File: config.mk
export PLATFORM = ihp-sg13g2
export DESIGN_NAME = approx_err_monitor
export DESIGN_NICKNAME = d
export VERILOG_FILES = /design/src/rtl/approx_pkg.sv /design/src/rtl/approx_err_stage.sv /design/src/rtl/approx_err_monitor.sv
export SDC_FILE = /design/constraint.sdc
export NUM_CORES = 1
export LEC_CHECK = 0
export BUFFER_PORTS_ARGS = -buffer_cell sg13g2_buf_4
export CELL_PAD_IN_SITES_DETAIL_PLACEMENT = 1
export CELL_PAD_IN_SITES_GLOBAL_PLACEMENT = 1
export CORE_ASPECT_RATIO = 1.4
export CORE_UTILIZATION = 35
export CTS_CLUSTER_DIAMETER = 30
export DETAILED_ROUTE_END_ITERATION = 16
export GPL_TIMING_DRIVEN = 0
export MAX_ROUTING_LAYER = Metal4
export PLACE_DENSITY_LB_ADDON = 0.1
export SLEW_MARGIN = 0
export SYNTH_ARGS = -nofsm -noshare
export SYNTH_HDL_FRONTEND = slang
export SYNTH_SLANG_ARGS = --single-unit
File: constraint.sdc
create_clock -name clk -period 6 [get_ports clk]
set_input_delay 1.2 -clock clk [delete_from_list [all_inputs] [get_ports clk]]
set_output_delay 1.2 -clock clk [all_outputs]
set_load 0.02 [all_outputs]
File: src/rtl/approx_pkg.sv
// approx_pkg
// Shared defaults and FSM encoding for the approximate-multiplier error monitor.
// Holds the default product, counter and accumulator widths and the control
// state type used by approx_err_monitor.
package approx_pkg;

  localparam int WIDTH_DEF = 32;
  localparam int CNT_W_DEF = 16;
  localparam int ACC_W_DEF = 48;

  // state | meaning
  // IDLE  | waiting for start; last window's results stay on the outputs
  // ACCUM | accepting samples until WIN have been taken
  // DRAIN | waiting for the two pipeline stages to empty
  // DONE  | result presented until res_ready
  typedef enum logic [1:0] {
    IDLE  = 2'd0,
    ACCUM = 2'd1,
    DRAIN = 2'd2,
    DONE  = 2'd3
  } state_t;

endpackage

File: src/rtl/approx_err_stage.sv
// approx_err_stage
// Combinational error of one sample pair.
//   i_approx_p : approximate product, unsigned
//   i_exact_p  : exact product, unsigned
//   o_d        : exact - approx, WIDTH+1-bit two's complement
//   o_ed       : |exact - approx| (always fits in WIDTH bits)
//   o_neq      : approx != exact
module approx_err_stage #(
  parameter int WIDTH = 32
) (
  input  logic [WIDTH-1:0] i_approx_p,
  input  logic [WIDTH-1:0] i_exact_p,
  output logic [WIDTH:0]   o_d,
  output logic [WIDTH-1:0] o_ed,
  output logic             o_neq
);

  logic [WIDTH:0] w_neg;

  always_comb begin
    o_d   = {1'b0, i_exact_p} - {1'b0, i_approx_p};
    w_neg = {1'b0, i_approx_p} - {1'b0, i_exact_p};
    o_ed  = o_d[WIDTH] ? w_neg[WIDTH-1:0] : o_d[WIDTH-1:0];
    o_neq = (i_approx_p != i_exact_p);
  end

endmodule

File: src/rtl/approx_err_monitor.sv
// approx_err_monitor
// Accumulates error metrics of (approx, exact) product pairs over a window of
// WIN accepted samples and presents them on a result handshake.
//   clk, rst              : clock, synchronous active-high reset
//   start                 : opens a window from IDLE
//   in_valid/in_ready     : sample handshake; approx_p, exact_p are the pair
//   busy                  : start accepted, result not yet taken
//   res_valid/res_ready   : result handshake
//   res_sum_ed, res_bias  : saturating sum of |d| and of (approx-exact)
//   res_max_ed            : largest |d| in the window
//   res_err_cnt           : samples with approx != exact
module approx_err_monitor
  import approx_pkg::*;
#(
  parameter int WIDTH = WIDTH_DEF,
  parameter int WIN   = 1024,
  parameter int CNT_W = CNT_W_DEF,
  parameter int ACC_W = ACC_W_DEF
) (
  input  logic             clk,
  input  logic             rst,
  input  logic             start,
  input  logic             in_valid,
  output logic             in_ready,
  input  logic [WIDTH-1:0] approx_p,
  input  logic [WIDTH-1:0] exact_p,
  output logic             busy,
  output logic             res_valid,
  input  logic             res_ready,
  output logic [ACC_W-1:0] res_sum_ed,
  output logic [ACC_W-1:0] res_bias,
  output logic [WIDTH-1:0] res_max_ed,
  output logic [CNT_W-1:0] res_err_cnt
);

  localparam logic [ACC_W-1:0] BIAS_MAX = {1'b0, {(ACC_W-1){1'b1}}};
  localparam logic [ACC_W-1:0] BIAS_MIN = {1'b1, {(ACC_W-1){1'b0}}};

  state_t           r_state;
  logic             r_in_ready;
  logic             r_busy;
  logic             r_res_valid;
  logic             r_start_pend;
  logic [CNT_W-1:0] r_remain;

  logic             r_s1_valid;
  logic [WIDTH:0]   r_s1_d;
  logic [WIDTH-1:0] r_s1_ed;
  logic             r_s1_neq;
  logic             r_s2_valid;

  logic [ACC_W-1:0] r_sum;
  logic [ACC_W-1:0] r_bias;
  logic [WIDTH-1:0] r_max;
  logic [CNT_W-1:0] r_err_cnt;

  logic [WIDTH:0]   w_d;
  logic [WIDTH-1:0] w_ed;
  logic             w_neq;
  logic             w_accept;
  logic [ACC_W:0]   w_sum_ext;
  logic [ACC_W-1:0] w_sum_nxt;
  logic [ACC_W:0]   w_bias_ext;
  logic [ACC_W-1:0] w_bias_nxt;

  approx_err_stage #(.WIDTH(WIDTH)) u_stage (
    .i_approx_p (approx_p),
    .i_exact_p  (exact_p),
    .o_d        (w_d),
    .o_ed       (w_ed),
    .o_neq      (w_neq)
  );

  assign w_accept = (r_state == ACCUM) && r_in_ready && in_valid;

  // One extra bit of headroom; the top bits reveal overflow for the clamp.
  always_comb begin
    w_sum_ext  = {1'b0, r_sum} + (ACC_W+1)'(r_s1_ed);
    w_sum_nxt  = w_sum_ext[ACC_W] ? '1 : w_sum_ext[ACC_W-1:0];
    w_bias_ext = {r_bias[ACC_W-1], r_bias}
               - {{(ACC_W-WIDTH){r_s1_d[WIDTH]}}, r_s1_d};
    case (w_bias_ext[ACC_W:ACC_W-1])
      2'b01:   w_bias_nxt = BIAS_MAX;
      2'b10:   w_bias_nxt = BIAS_MIN;
      default: w_bias_nxt = w_bias_ext[ACC_W-1:0];
    endcase
  end

  always_ff @(posedge clk) begin
    if (rst) begin
      r_state      <= IDLE;
      r_in_ready   <= 1'b0;
      r_busy       <= 1'b0;
      r_res_valid  <= 1'b0;
      r_start_pend <= 1'b0;
      r_remain     <= '0;
      r_s1_valid   <= 1'b0;
      r_s1_d       <= '0;
      r_s1_ed      <= '0;
      r_s1_neq     <= 1'b0;
      r_s2_valid   <= 1'b0;
      r_sum        <= '0;
      r_bias       <= '0;
      r_max        <= '0;
      r_err_cnt    <= '0;
    end else begin
      r_s1_valid <= w_accept;
      if (w_accept) begin
        r_s1_d   <= w_d;
        r_s1_ed  <= w_ed;
        r_s1_neq <= w_neq;
      end
      r_s2_valid <= r_s1_valid;
      if (r_s1_valid) begin
        r_sum     <= w_sum_nxt;
        r_bias    <= w_bias_nxt;
        if (r_s1_ed > r_max) r_max <= r_s1_ed;
        r_err_cnt <= r_err_cnt + CNT_W'(r_s1_neq);
      end

      case (r_state)
        IDLE: begin
          // The pipeline is empty in IDLE, so clearing here cannot race an update.
          if (start || r_start_pend) begin
            r_state      <= ACCUM;
            r_busy       <= 1'b1;
            r_in_ready   <= 1'b1;
            r_start_pend <= 1'b0;
            r_remain     <= CNT_W'(WIN);
            r_sum        <= '0;
            r_bias       <= '0;
            r_max        <= '0;
            r_err_cnt    <= '0;
          end
        end
        ACCUM: begin
          if (w_accept) begin
            r_remain <= r_remain - 1'b1;
            if (r_remain == CNT_W'(1)) begin
              r_in_ready <= 1'b0;
              r_state    <= DRAIN;
            end
          end
        end
        DRAIN: begin
          if (!r_s1_valid && !r_s2_valid) begin
            r_state     <= DONE;
            r_res_valid <= 1'b1;
          end
        end
        DONE: begin
          if (res_ready) begin
            r_state      <= IDLE;
            r_res_valid  <= 1'b0;
            r_busy       <= 1'b0;
            // A start coinciding with the hand-off opens the next window from IDLE.
            r_start_pend <= start;
          end
        end
        default: r_state <= IDLE;
      endcase
    end
  end

  assign in_ready    = r_in_ready;
  assign busy        = r_busy;
  assign res_valid   = r_res_valid;
  assign res_sum_ed  = r_sum;
  assign res_bias    = r_bias;
  assign res_max_ed  = r_max;
  assign res_err_cnt = r_err_cnt;

endmodule

# Word level (Yosys, flattened, before mapping)
# Cells that the tools add are included.
# W data, S select, Z words.
[totals]
reg_bits = 234
output_inout_bits = 147
wordCells = 85
[classes]
n_addsub = 6
magnitude_cmp = 1
eq_ne = 12
n_mux = 36
n_reduce_logical = 15
[op_table]
columns = ["operator", "n"]
rows = [
  ["$mux W48", 7],
  ["$mux W32", 5],
  ["$pmux W48 S2", 1],
  ["$mux W16", 5],
  ["$add A48 B32 Y49", 1],
  ["$sub A48 B33 Y49", 1],
  ["$sub A32 B32 Y33", 1],
  ["$gt A32 B32 Y1", 1],
  ["$ne A32 B32 Y1", 1],
  ["$pmux W16 S2", 1],
  ["$sub A32 B32 Y32", 1],
  ["$add A16 B1 Y16", 1],
  ["$eq A16 B1 Y1 const B", 1],
  ["$sub A16 B1 Y16 const B", 1],
  ["$mux W2", 5],
  ["$reduce_and A3 Y1", 3],
  ["$ne A2 B2 Y1 const B", 4],
  ["$pmux W1 S2", 4],
  ["$pmux W2 S4", 1],
  ["$mux W1", 7],
  ["$eq A2 B2 Y1 const B", 3],
  ["$reduce_bool A2 Y1", 3],
  ["$reduce_and A5 Y1", 1],
  ["$eq A2 B1 Y1 const B", 2],
  ["other kinds (6)", 9],
]

# Longest topological paths before layout
# Gate-level depths: netlist (run 1).
[logic_depth]
word_depth = 6
ltp_mapped = 20

# Hierarchy
# From an unflattened synthesis (run 1), not the netlist that was laid out.
[hier_totals]
cells_unflattened = 2948
hier_area_um2 = 38137.2
[by_module_without_submodules]
columns = ["mod", "n_inst", "cells_each", "area_each_um2"]
rows = [
  ["approx_err_monitor", 1, 2225, 30595.1],
  ["approx_err_stage", 1, 723, 7542.0],
]

# Worst setup path after synthesis (run 1)
# OpenSTA, ideal clock, no wires.
[synth_path]
kind = "input -> register"
from = "input port exact_p[12]"
to = "register r_s1_ed[24]"
setup_ns = 0.128
arrival_ns = 3.066
required_time_ns = 5.872
path_slack_ns = 2.805
path_stages = 20
path_buffers = 7
cell_sequence = "buf_2 > xor2_1 > buf_2 > nor4_1 > nand3_1 > nor3_1 > a21oi_1 > o21ai_1 > buf_2 > a21o_1 > buf_2 > a21oi_1 > buf_4 > a21oi_2 > nor2_1 > buf_4 > buf_4 > mux2_1 > xor2_1 > a21oi_1"
[synth_via]
elab_chain_cells = 2
[synth_lines]
columns = ["element", "line_no", "source"]
rows = [
  ["start, declared", "approx_err_monitor.sv:26", "input logic [WIDTH-1:0] exact_p,"],
  ["$sub A32 B32 Y33 / $sub A32 B32 Y32 (equally long branches)", "approx_err_stage.sv:21, approx_err_stage.sv:22", ""],
  ["$mux W32 (*)", "approx_err_stage.sv:23", "o_ed = o_d[WIDTH] ? w_neg[WIDTH-1:0] : o_d[WIDTH-1:0];"],
  ["end signal, assigned", "approx_err_monitor.sv:110", "r_s1_ed <= w_ed;"],
  ["end, declared", "approx_err_monitor.sv:48", "logic [WIDTH-1:0] r_s1_ed;"],
]
# Mark *: on every way between the ends. The rest lies on a longest branch, timed or not.
# A chain may end at the register's enable or synchronous reset.

# Worst setup path in the final report (run 1)
[layout_path]
from = "input port approx_p[7]"
to = "register r_s1_ed[16]"
[layout_via]
elab_chain_cells = 2
[layout_lines]
columns = ["element", "line_no", "source"]
rows = [
  ["start, declared", "approx_err_monitor.sv:25", "input logic [WIDTH-1:0] approx_p,"],
  ["$sub A32 B32 Y33 / $sub A32 B32 Y32 (equally long branches)", "approx_err_stage.sv:21, approx_err_stage.sv:22", ""],
  ["$mux W32 (*)", "approx_err_stage.sv:23", ""],
]
# Marks and branches as above.

==> results of run 1 <==
where the power goes:
part	switching, W	internal [W]
logic	0.000433	0.000273
registers	0.00000930	0.00214
clock network	0.000827	0.00246
total	0.00127	0.00487
through the flow:
step	hold slack, ps	instance area [sq um]
6_report	301.0	44830
5_1_grt	329.1	44830
4_1_cts	303.4	44830
3_5_place_dp	297.1	39980
3_3_place_gp	293.4	39210
2_1_floorplan	280.0	36610
cells by family (layout without fill, tap and decap cells):
family | count (synthesis) | after routing | synth area share (%)
mux | 41 | 41 | 2.130
flops | 233 | 233 | 32.68
other cells | 1 | 233 | 0.02078
compound gates | 654 | 654 | 19.11
buf+inv | 459 | 890 | 9.694
xor+xnor | 199 | 199 | 8.271
simple gates | 1144 | 1144 | 28.10
layout by cell type, fill, tap and decap left out, types with 39 or more instances in the layout:
| cell | n |
|---|---|
| a21oi_1 | 228 |
| a221oi_1 | 72 |
| and2_1 | 73 |
| buf_1 | 362 |
| buf_16 | 98 |
| buf_4 | 194 |
| dfrbpq_1 | 233 |
| inv_1 | 163 |
| mux2_1 | 41 |
| nand2_1 | 268 |
| nand2b_1 | 133 |
| nand3_1 | 75 |
| nor2_1 | 258 |
| nor2b_1 | 95 |
| nor3_1 | 82 |
| o21ai_1 | 261 |
| or2_1 | 39 |
| tiehi | 233 |
| xnor2_1 | 121 |
| xor2_1 | 78 |
per-layer routing:
layer / share of wire (%) / vias to the layer above / GRT usage [%]
Metal5: 0 / - / -
Metal4: 3.7 / 0 / 0.5110
Metal3: 42 / 417 / 16.58
Metal2: 54 / 9322 / 27.34
Metal1: - / 10341 / -
final cells by class:
type	count	area [sq um]	area share, %
Clock inverter	41	261.3	0.5829
Tie cell	233	1691	3.772
Buffer	316	2607	5.816
Inverter	143	778.4	1.736
Sequential cell	233	11410	25.46
Multi-Input combinational cell	2038	20120	44.88
Clock buffer	105	4589	10.24
Timing Repair Buffer	285	3368	7.512
flip-flops by register name, summed over array words and instances (netlist names):
| signal | count |
|---|---|
| res_bias | 48 |
| res_sum_ed | 48 |
| r_s1_d | 33 |
| res_max_ed | 32 |
| r_s1_ed | 31 |
| r_remain | 16 |
| res_err_cnt | 16 |
| r_state | 2 |
| busy | 1 |
| in_ready | 1 |
| r_s1_neq | 1 |
| r_s1_valid | 1 |
| r_s2_valid | 1 |
| r_start_pend | 1 |
| res_valid | 1 |
cells in the mapped netlist, drive strengths merged, types with 39 or more instances:
library cell | instances | share of area [%]
a21oi | 261 | 7.3
a221oi | 72 | 3.0
and2 | 73 | 1.9
buf | 316 | 7.5
dfrbpq | 233 | 33
inv | 143 | 2.2
mux2 | 41 | 2.1
nand2 | 268 | 5.6
nand2b | 133 | 3.5
nand3 | 75 | 1.9
nor2 | 259 | 5.4
nor2b | 96 | 2.5
nor3 | 83 | 2.2
o21ai | 261 | 6.8
or2 | 39 | 1.0
xnor2 | 121 | 5.0
xor2 | 78 | 3.2
worst paths after layout:
kind	startpoint	to	slack [ps]	cells after the start
setup / recovery	approx_p[7]	r_s1_ed[16]$_SDFFE_PP0P_	2020	22
hold reg to reg	r_remain[12]$_SDFFE_PP0P_	r_remain[12]$_SDFFE_PP0P_	300	2
hold / removal	r_remain[12]$_SDFFE_PP0P_	r_remain[12]$_SDFFE_PP0P_	300	2
setup reg to reg	r_s1_d[0]$_SDFFE_PP0P_	res_sum_ed[21]$_SDFF_PP0_	2440	21
tightest hold or removal path: stages (launching register included):
cell and delay, ps:
dfrbpq_1 170, nand3_1 40, a21oi_1 50
==> metrics.cfg, run 1 <==
[status]
status = finished with violations
violations = fanout limit

[detailed_routing]
dr_total_vias = 20080
routed-wl-metal4_microns = 3832
drtPass1Iterations = 5
ant_nets = 0
wl_per_cell_microns = 30.51
via_per_inst = 5.916
drt-metal2-wl_microns = 56080
route.metal3.wl_microns = 43640
drt-total-wl_microns = 103600
drc = 0
drtIter0Drc = 1183

[timing]
finalSetupViolations = 0
rsz0062_at_grt = false
setup_tns_ps = 0
finalClockSkew_ps = 20.47
drv_slew = 0
period_needed_ps = 3978
worst_pin_slew_ps = 471.6
drv_fanout = 1
clock.fmax_mhz = 251.4
hold_violations = 0
worst_slack_ps = 2022
slew_headroom_pct = 81.19
fin_crit_sh_pct = 66.30

[critical_path]
cp-start-kind = input port
cp.arrival_ps = 4160
path_class = in -> reg
crit_buf_inv = 9
end_kind = flop
cp_cell_sequence = buf_2 > buf_1 > xnor2_1 > nand2_1 > nor3_1 > nor2b_1 > a21oi_1 > o21ai_1 > buf_2 > a21o_1 > buf_2 > a21oi_1 > buf_4 > a21oi_2 > nor2_1 > buf_4 > buf_1 > buf_4 > buf_1 > mux2_1 > xor2_1 > a21oi_1
critical_path_required_ps = 6190
critPathMaxFanout = 8
crit_path_top_delay_cell = xnor2_1
critPathMaxStageDelay_ps = 230
crit_family = buffers and inverters

[final_layout]
final_util_pct = 45.42
area_delta_synth_final_pct = 28.35
diodes = 0
fillCellCount = 7192
drive_gt1_share_pct = 11.87
fin_cells = 3394
fin_nets = 3412

[floorplan]
rows = 98
nWellTaps = 0
die_h_microns = 408.8
ios = 216
start_util_pct = 35.39
design.core.area_sq_um = 98690
die_area_sq_um = 123400
die_x_microns = 302.0

[clocking]
cts.sinks = 233
clockBufferDepth = 3
htree_levels = 4
ctsHoldBuffers = 0
cts_inserted_buffers = 93
clkTransAtPathRegs_ps = 20
cts_tree = done
postCtsSetupRepairBufs = 0
ctsResizeCount = 0
root_buffer = buf_16
clock_latency_ps = 330

[placement]
gp_congestion = 0.6384
hpwl_microns = 86520
portBuffers = 179
place_ws_ps = 1678
dp.cells = 3248

[flow_run]
max_cap_viol_count = 0

[global_routing]
antenna_found_initial = 0
grt_max_degree = 17
gr-total-overflow = 0
grt_usage_pct = 14.93
grt_pass1_wl_microns = 155000
grt_pass1_vias = 20929

[logic_synthesis]
yosys_warnings = 1
ys_seq_area_share_pct = 32.68
synth_flop_cell = dfrbpq_1
avgSynthCellArea_sq_um = 12.79
synth_seq_cells = 233
synth_area_sq_um = 34930
ys_types = 36
syn-instance-count = 2731

[min_path]
hp-class = reg -> reg

[power_and_ir_drop]
peakVddDrop_v = 0.002259
cellLeakagePower_nw = 3315
total_power_w = 0.006142
power.density_nw_per_um2 = 137.0

No activity file was read; power rests on OpenSTA's default activity.
==> run 2, diff against run 1 <==
--- a/config.mk
+++ b/config.mk
@@ -5,6 +5,7 @@
 export SDC_FILE = /design/constraint.sdc
 export NUM_CORES = 1
 export LEC_CHECK = 0
+export ABC_AREA = 1
 export BUFFER_PORTS_ARGS = -buffer_cell sg13g2_buf_4
 export CELL_PAD_IN_SITES_DETAIL_PLACEMENT = 1
 export CELL_PAD_IN_SITES_GLOBAL_PLACEMENT = 1
==> constraint.sdc (replaced) <==
create_clock -name clk -period 3.5 [get_ports clk]
set_input_delay 0.7 -clock clk [delete_from_list [all_inputs] [get_ports clk]]
set_output_delay 0.7 -clock clk [all_outputs]
set_load 0.02 [all_outputs]
==> run 2 against run 1 <==
Compared with the run above: the flow still finishes with violations (fanout limit); sequential power up 79%; synthesized cell count down 2.8%; critical path depth up 3; non-clock buffer count down 181; critical path type unchanged; critical endpoint is now r_s1_ed[10]$_SDFFE_PP0P_.
==> metrics.cfg, run 2 <==
[status]
status = finished with violations
violations = fanout limit

[logic_synthesis]
ys_seq_area_share_pct = 35.72
yosys_warnings = 1
yosys.area.top_type = dfrbpq_1
avgSynthCellArea_sq_um = 12.04
synth_top_area_share_pct = 35.72
synth_area_sq_um = 31960
syn-instance-count = 2655
synth_commonest_cells = inv_1 (440), nand2_1 (368), a21oi_1 (339)
synth_seq_cells = 233
yosys-top-cells-area = dfrbpq_1 (36%), a21oi_1 (9.6%), nand2_1 (8.4%)
synth_most_common_cell = inv_1
ys_types = 34
synth_flop_cell = dfrbpq_1

[detailed_routing]
wl_per_cell_microns = 26.72
routed-wl-metal4_microns = 2376
drt-metal2-wl_microns = 49170
route.metal3.wl_microns = 37570
drc = 0
drt-total-wl_microns = 89120
via_per_inst = 5.499
ant_nets = 0
drtIter0Drc = 792
drtPass1Iterations = 4
dr_total_vias = 18338

[critical_path]
crit_family = compound AO/OA/AOI/OAI gates
path_common_cell = o21ai_1
crit_path_top_delay_cell = o21ai_1
cp.arrival_ps = 3470
crit_buf_inv = 6
critPathMaxStageDelay_ps = 270
end_kind = flop
path_class = in -> reg
critPathMaxFanout = 8
cp-start-kind = input port
critical_path_required_ps = 3680

[clocking]
root_buffer = buf_16
cts_inserted_buffers = 92
clockBufferDepth = 3
htree_levels = 4
cts.sinks = 233
clock_latency_ps = 320
ctsHoldBuffers = 0
cts_tree = done
clkTransAtPathRegs_ps = 20

[floorplan]
nWellTaps = 0
design.core.area_sq_um = 90560
ios = 216
die_x_microns = 290.4
die_h_microns = 392.5
die_area_sq_um = 114000
start_util_pct = 35.28
rows = 94

[timing]
drv_slew = 0
fin_crit_sh_pct = 93.92
worst_pin_slew_ps = 329.4
finalSetupViolations = 0
rsz0062_at_grt = false
drv_fanout = 1
finalClockSkew_ps = 14.05
worst_slack_ps = 212.8
period_needed_ps = 3287
holdWs_ps = 298.2
clock.fmax_mhz = 304.2
slew_headroom_pct = 86.86
hold_violations = 0

[global_routing]
grt_pass1_vias = 19335
grt_usage_pct = 14.19
antenna_found_initial = 0
gr-total-overflow = 0
grt_pass1_wl_microns = 136500
grt_max_degree = 17

[final_layout]
fin_nets = 3345
drive_gt1_share_pct = 14.27
diodes = 0
fin_area_sq_um = 42280
final_common_cell = inv_1
final_cell_mix = inv_1 (467), nand2_1 (368), a21oi_1 (339), nor2_1 (332), o21ai_1 (264)
area_delta_synth_final_pct = 32.31

[power_and_ir_drop]
cellLeakagePower_nw = 2953
power.density_nw_per_um2 = 275.9
peakVddDrop_v = 0.009777
total_power_w = 0.01167

[placement]
hpwl_microns = 75630
portBuffers = 214
place_ws_ps = -152.9
placed_cell_area_sq_um = 37330
gp_congestion = 0.6630

[flow_run]
max_cap_viol_count = 0

[min_path]
hp-class = reg -> reg

[run 2: per-layer routing]
metal   up-vias  share of wire (%)  track usage, %
Metal1     9751                  -               -
Metal2     8283                 55           26.26
Metal3      304                 42           15.58
Metal4        0                2.7          0.3564
Metal5        -                  0               -
[run 2: timing repair]
action                                  4_1_cts  5_1_grt
endpoints found under the setup margin        0       59
gates resized for setup                       0        9
setup buffers                                 0        1
[run 2: final cells by class]
type	count	area (sq um)
Fill cell	6739	48280
Timing Repair Buffer	295	3709
Inverter	450	2475
Multi-Input combinational cell	1846	16810
Tie cell	233	1691
Clock buffer	107	4636
Sequential cell	233	11410
Clock inverter	46	284.9
Buffer	125	1263
[run 2: final timing paths]
kind	start	to	slack [ps]	depth (start not counted)
setup reg to reg	r_s1_d[0]$_SDFFE_PP0P_	res_bias[28]$_SDFF_PP0_	340	38
hold / removal	res_sum_ed[47]$_SDFF_PP0_	res_sum_ed[47]$_SDFF_PP0_	300	2
hold reg to reg	res_sum_ed[47]$_SDFF_PP0_	res_sum_ed[47]$_SDFF_PP0_	300	2
setup / recovery	approx_p[1]	r_s1_ed[10]$_SDFFE_PP0P_	210	25
[run 2: metrics by stage]
| step | TNS, ps | util (%) | std cells |
|---|---|---|---|
| finish | 0 | 46.68 | 3335 |
| global placement | 0 | 40.57 | 3101 |
| detailed placement | -2227 | 41.21 | 3181 |
| global route | 0 | 46.68 | 3335 |
| CTS | 0 | 46.65 | 3334 |
| floorplan | 0 | - | 2887 |
[run 2: tightest hold or removal path, cell delays in order, from the launching register on]
cell and delay (ps):
dfrbpq_1 180, a21oi_1 50, nor2_1 30
[run 2: where the power goes]
| group | switching [W] | total (W) | internal [W] |
|---|---|---|---|
| combinational | 0.00137 | 0.00215 | 0.000777 |
| sequential | 0.0000644 | 0.00384 | 0.00378 |
| clock | 0.00141 | 0.00568 | 0.00426 |
[run 2: cell families (layout without fill, tap and decap cells)]
group / after synthesis / after routing / share of synthesized area (%)
simple gates: 1029 / 1029 / 26.03
compound gates: 667 / 667 / 19.71
buf+inv: 575 / 1023 / 11.70
flops: 233 / 233 / 35.72
xor+xnor: 150 / 150 / 6.814
other cells: 1 / 233 / 0.02271
==> run 3, diff against run 2 <==
--- a/config.mk
+++ b/config.mk
@@ -10,7 +10,7 @@
 export CELL_PAD_IN_SITES_DETAIL_PLACEMENT = 1
 export CELL_PAD_IN_SITES_GLOBAL_PLACEMENT = 1
 export CORE_ASPECT_RATIO = 1.4
-export CORE_UTILIZATION = 35
+export CORE_UTILIZATION = 41
 export CTS_CLUSTER_DIAMETER = 30
 export DETAILED_ROUTE_END_ITERATION = 16
 export GPL_TIMING_DRIVEN = 0
==> constraint.sdc (replaced) <==
create_clock -name clk -period 3.5 [get_ports clk]
set_input_delay 0.175 -clock clk [delete_from_list [all_inputs] [get_ports clk]]
set_output_delay 0.175 -clock clk [all_outputs]
set_load 0.02 [all_outputs]
==> run 3 against run 2 <==
Compared with the run above: the flow still finishes with violations (fanout limit); first-iteration DRC count is 20% higher; clock power is 0.7% lower; via count is 1.3% higher; critical path depth is 9 higher; flip-flop and latch count stayed put; cell count is 0.51% lower; combinational power hardly changed; critical path type is now reg -> reg; worst hold slack worse by 240 ps.
==> metrics.cfg, run 3 (synthesis gave the netlist of run 2 again) <==
[status]
status = finished with violations
violations = fanout limit

[detailed_routing]
drtPass1Iterations = 5
drc = 0
route.metal3.wl_microns = 37350
wl_per_cell_microns = 26.64
dr_total_vias = 18578
dr.max_layer_used = Metal4
via_per_inst = 5.599
routed-wl-metal4_microns = 2848
drtIter0Drc = 950
drt-total-wl_microns = 88400
ant_nets = 0
drt-metal2-wl_microns = 48210

[final_layout]
final_util_pct = 54.41
diodes = 0
fillCellCount = 5741
drive_gt1_share_pct = 14.17
final_cell_mix = inv_1 (454), nand2_1 (368), a21oi_1 (339), nor2_1 (333), o21ai_1 (264)
area_delta_synth_final_pct = 31.97
final_common_cell = inv_1
fin_nets = 3337
fin_cells = 3318
fin_area_sq_um = 42170

[critical_path]
crit_family = simple AND/OR/NAND/NOR gates
crit_buf_inv = 5
path_common_cell = nand2_2
end_kind = flop
cp-start-kind = flop
critical_path_required_ps = 3660
critPathMaxFanout = 8
crit_path_top_delay_cell = dfrbpq_1
critPathMaxStageDelay_ps = 210
path_class = reg -> reg
cp.arrival_ps = 3370

[floorplan]
rows = 87
ios = 216
start_util_pct = 41.23
design.core.area_sq_um = 77510
nWellTaps = 0
die_area_sq_um = 98980
die_x_microns = 270.9
die_h_microns = 365.3

[timing]
worst_pin_slew_ps = 342.2
finalSetupViolations = 0
fin_crit_sh_pct = 91.57
finalClockSkew_ps = 11.03
drv_fanout = 1
setup_tns_ps = 0
rsz0062_at_grt = false
clock.fmax_mhz = 312.0
drv_slew = 0
slew_headroom_pct = 86.35
period_needed_ps = 3205
hold_violations = 0

[min_path]
hp-class = in -> reg

[power_and_ir_drop]
total_power_w = 0.01164
cellLeakagePower_nw = 2135
power.density_nw_per_um2 = 276.0
peakVddDrop_v = 0.01604

[global_routing]
gr-total-overflow = 0
grt_pass1_wl_microns = 135000
grt_max_degree = 17
antenna_found_initial = 0
grt_usage_pct = 16.07
grt_pass1_vias = 19289

[clocking]
clkTransAtPathRegs_ps = 20
cts_tree = done
htree_levels = 4
root_buffer = buf_16
cts.sinks = 233
clock_latency_ps = 320
cts_inserted_buffers = 85
ctsHoldBuffers = 0
clockBufferDepth = 3
ctsResizeCount = 0
postCtsSetupRepairBufs = 0

[placement]
dp.cells = 3181
portBuffers = 214
hpwl_microns = 73910
gp_congestion = 0.6924
placed_cell_area_sq_um = 37330

[flow_run]
max_cap_viol_count = 0

-- run 3: changes by cell type in the layout (fill, tap and decap cells not counted) --
cell,change
buf_8,-1
nor2_2,-1
inv_2,-7
nor2b_1,+2
nor2_1,+1
inv_4,+5
nor2b_2,-2
inv_1,-13
buf_1,-1
-- run 3: metrics by stage --
step	setup WS [ps]	hold slack, ps
2_1_floorplan	1120	272.9
3_3_place_gp	585.2	286.4
3_5_place_dp	73.01	297.3
4_1_cts	43.39	24.04
5_1_grt	4.251	23.88
6_report	295.1	54.62
-- run 3: report_power, final --
group	internal [W]	switching [W]
combinational	0.000777	0.00138
sequential	0.00378	0.0000646
clock	0.00423	0.00140
-- run 3: area by class of cell --
cell class	instances	area (sq um)	area share, %
Multi-Input combinational cell	1846	16800	39.83
Sequential cell	233	11410	27.07
Clock buffer	106	4612	10.94
Timing Repair Buffer	294	3701	8.777
Inverter	450	2475	5.869
Tie cell	233	1691	4.010
Buffer	125	1263	2.995
Clock inverter	31	217.7	0.5163
-- run 3: routing by layer --
layer	up-vias	GRT usage, %
Metal5	-	-
Metal4	0	0.2756
Metal3	375	17.69
Metal2	8497	29.83
Metal1	9706	-
-- run 3: final timing paths --
path	startpoint	endpoint	slack, ps	cells past startpoint
worst min-delay path	rst	busy$_SDFFE_PP0P_	50	2
worst max-delay path	r_s1_d[0]$_SDFFE_PP0P_	res_sum_ed[15]$_SDFF_PP0_	300	34
worst max register to register	r_s1_d[0]$_SDFFE_PP0P_	res_sum_ed[15]$_SDFF_PP0_	300	34
worst min register to register	res_sum_ed[47]$_SDFF_PP0_	res_sum_ed[47]$_SDFF_PP0_	300	2
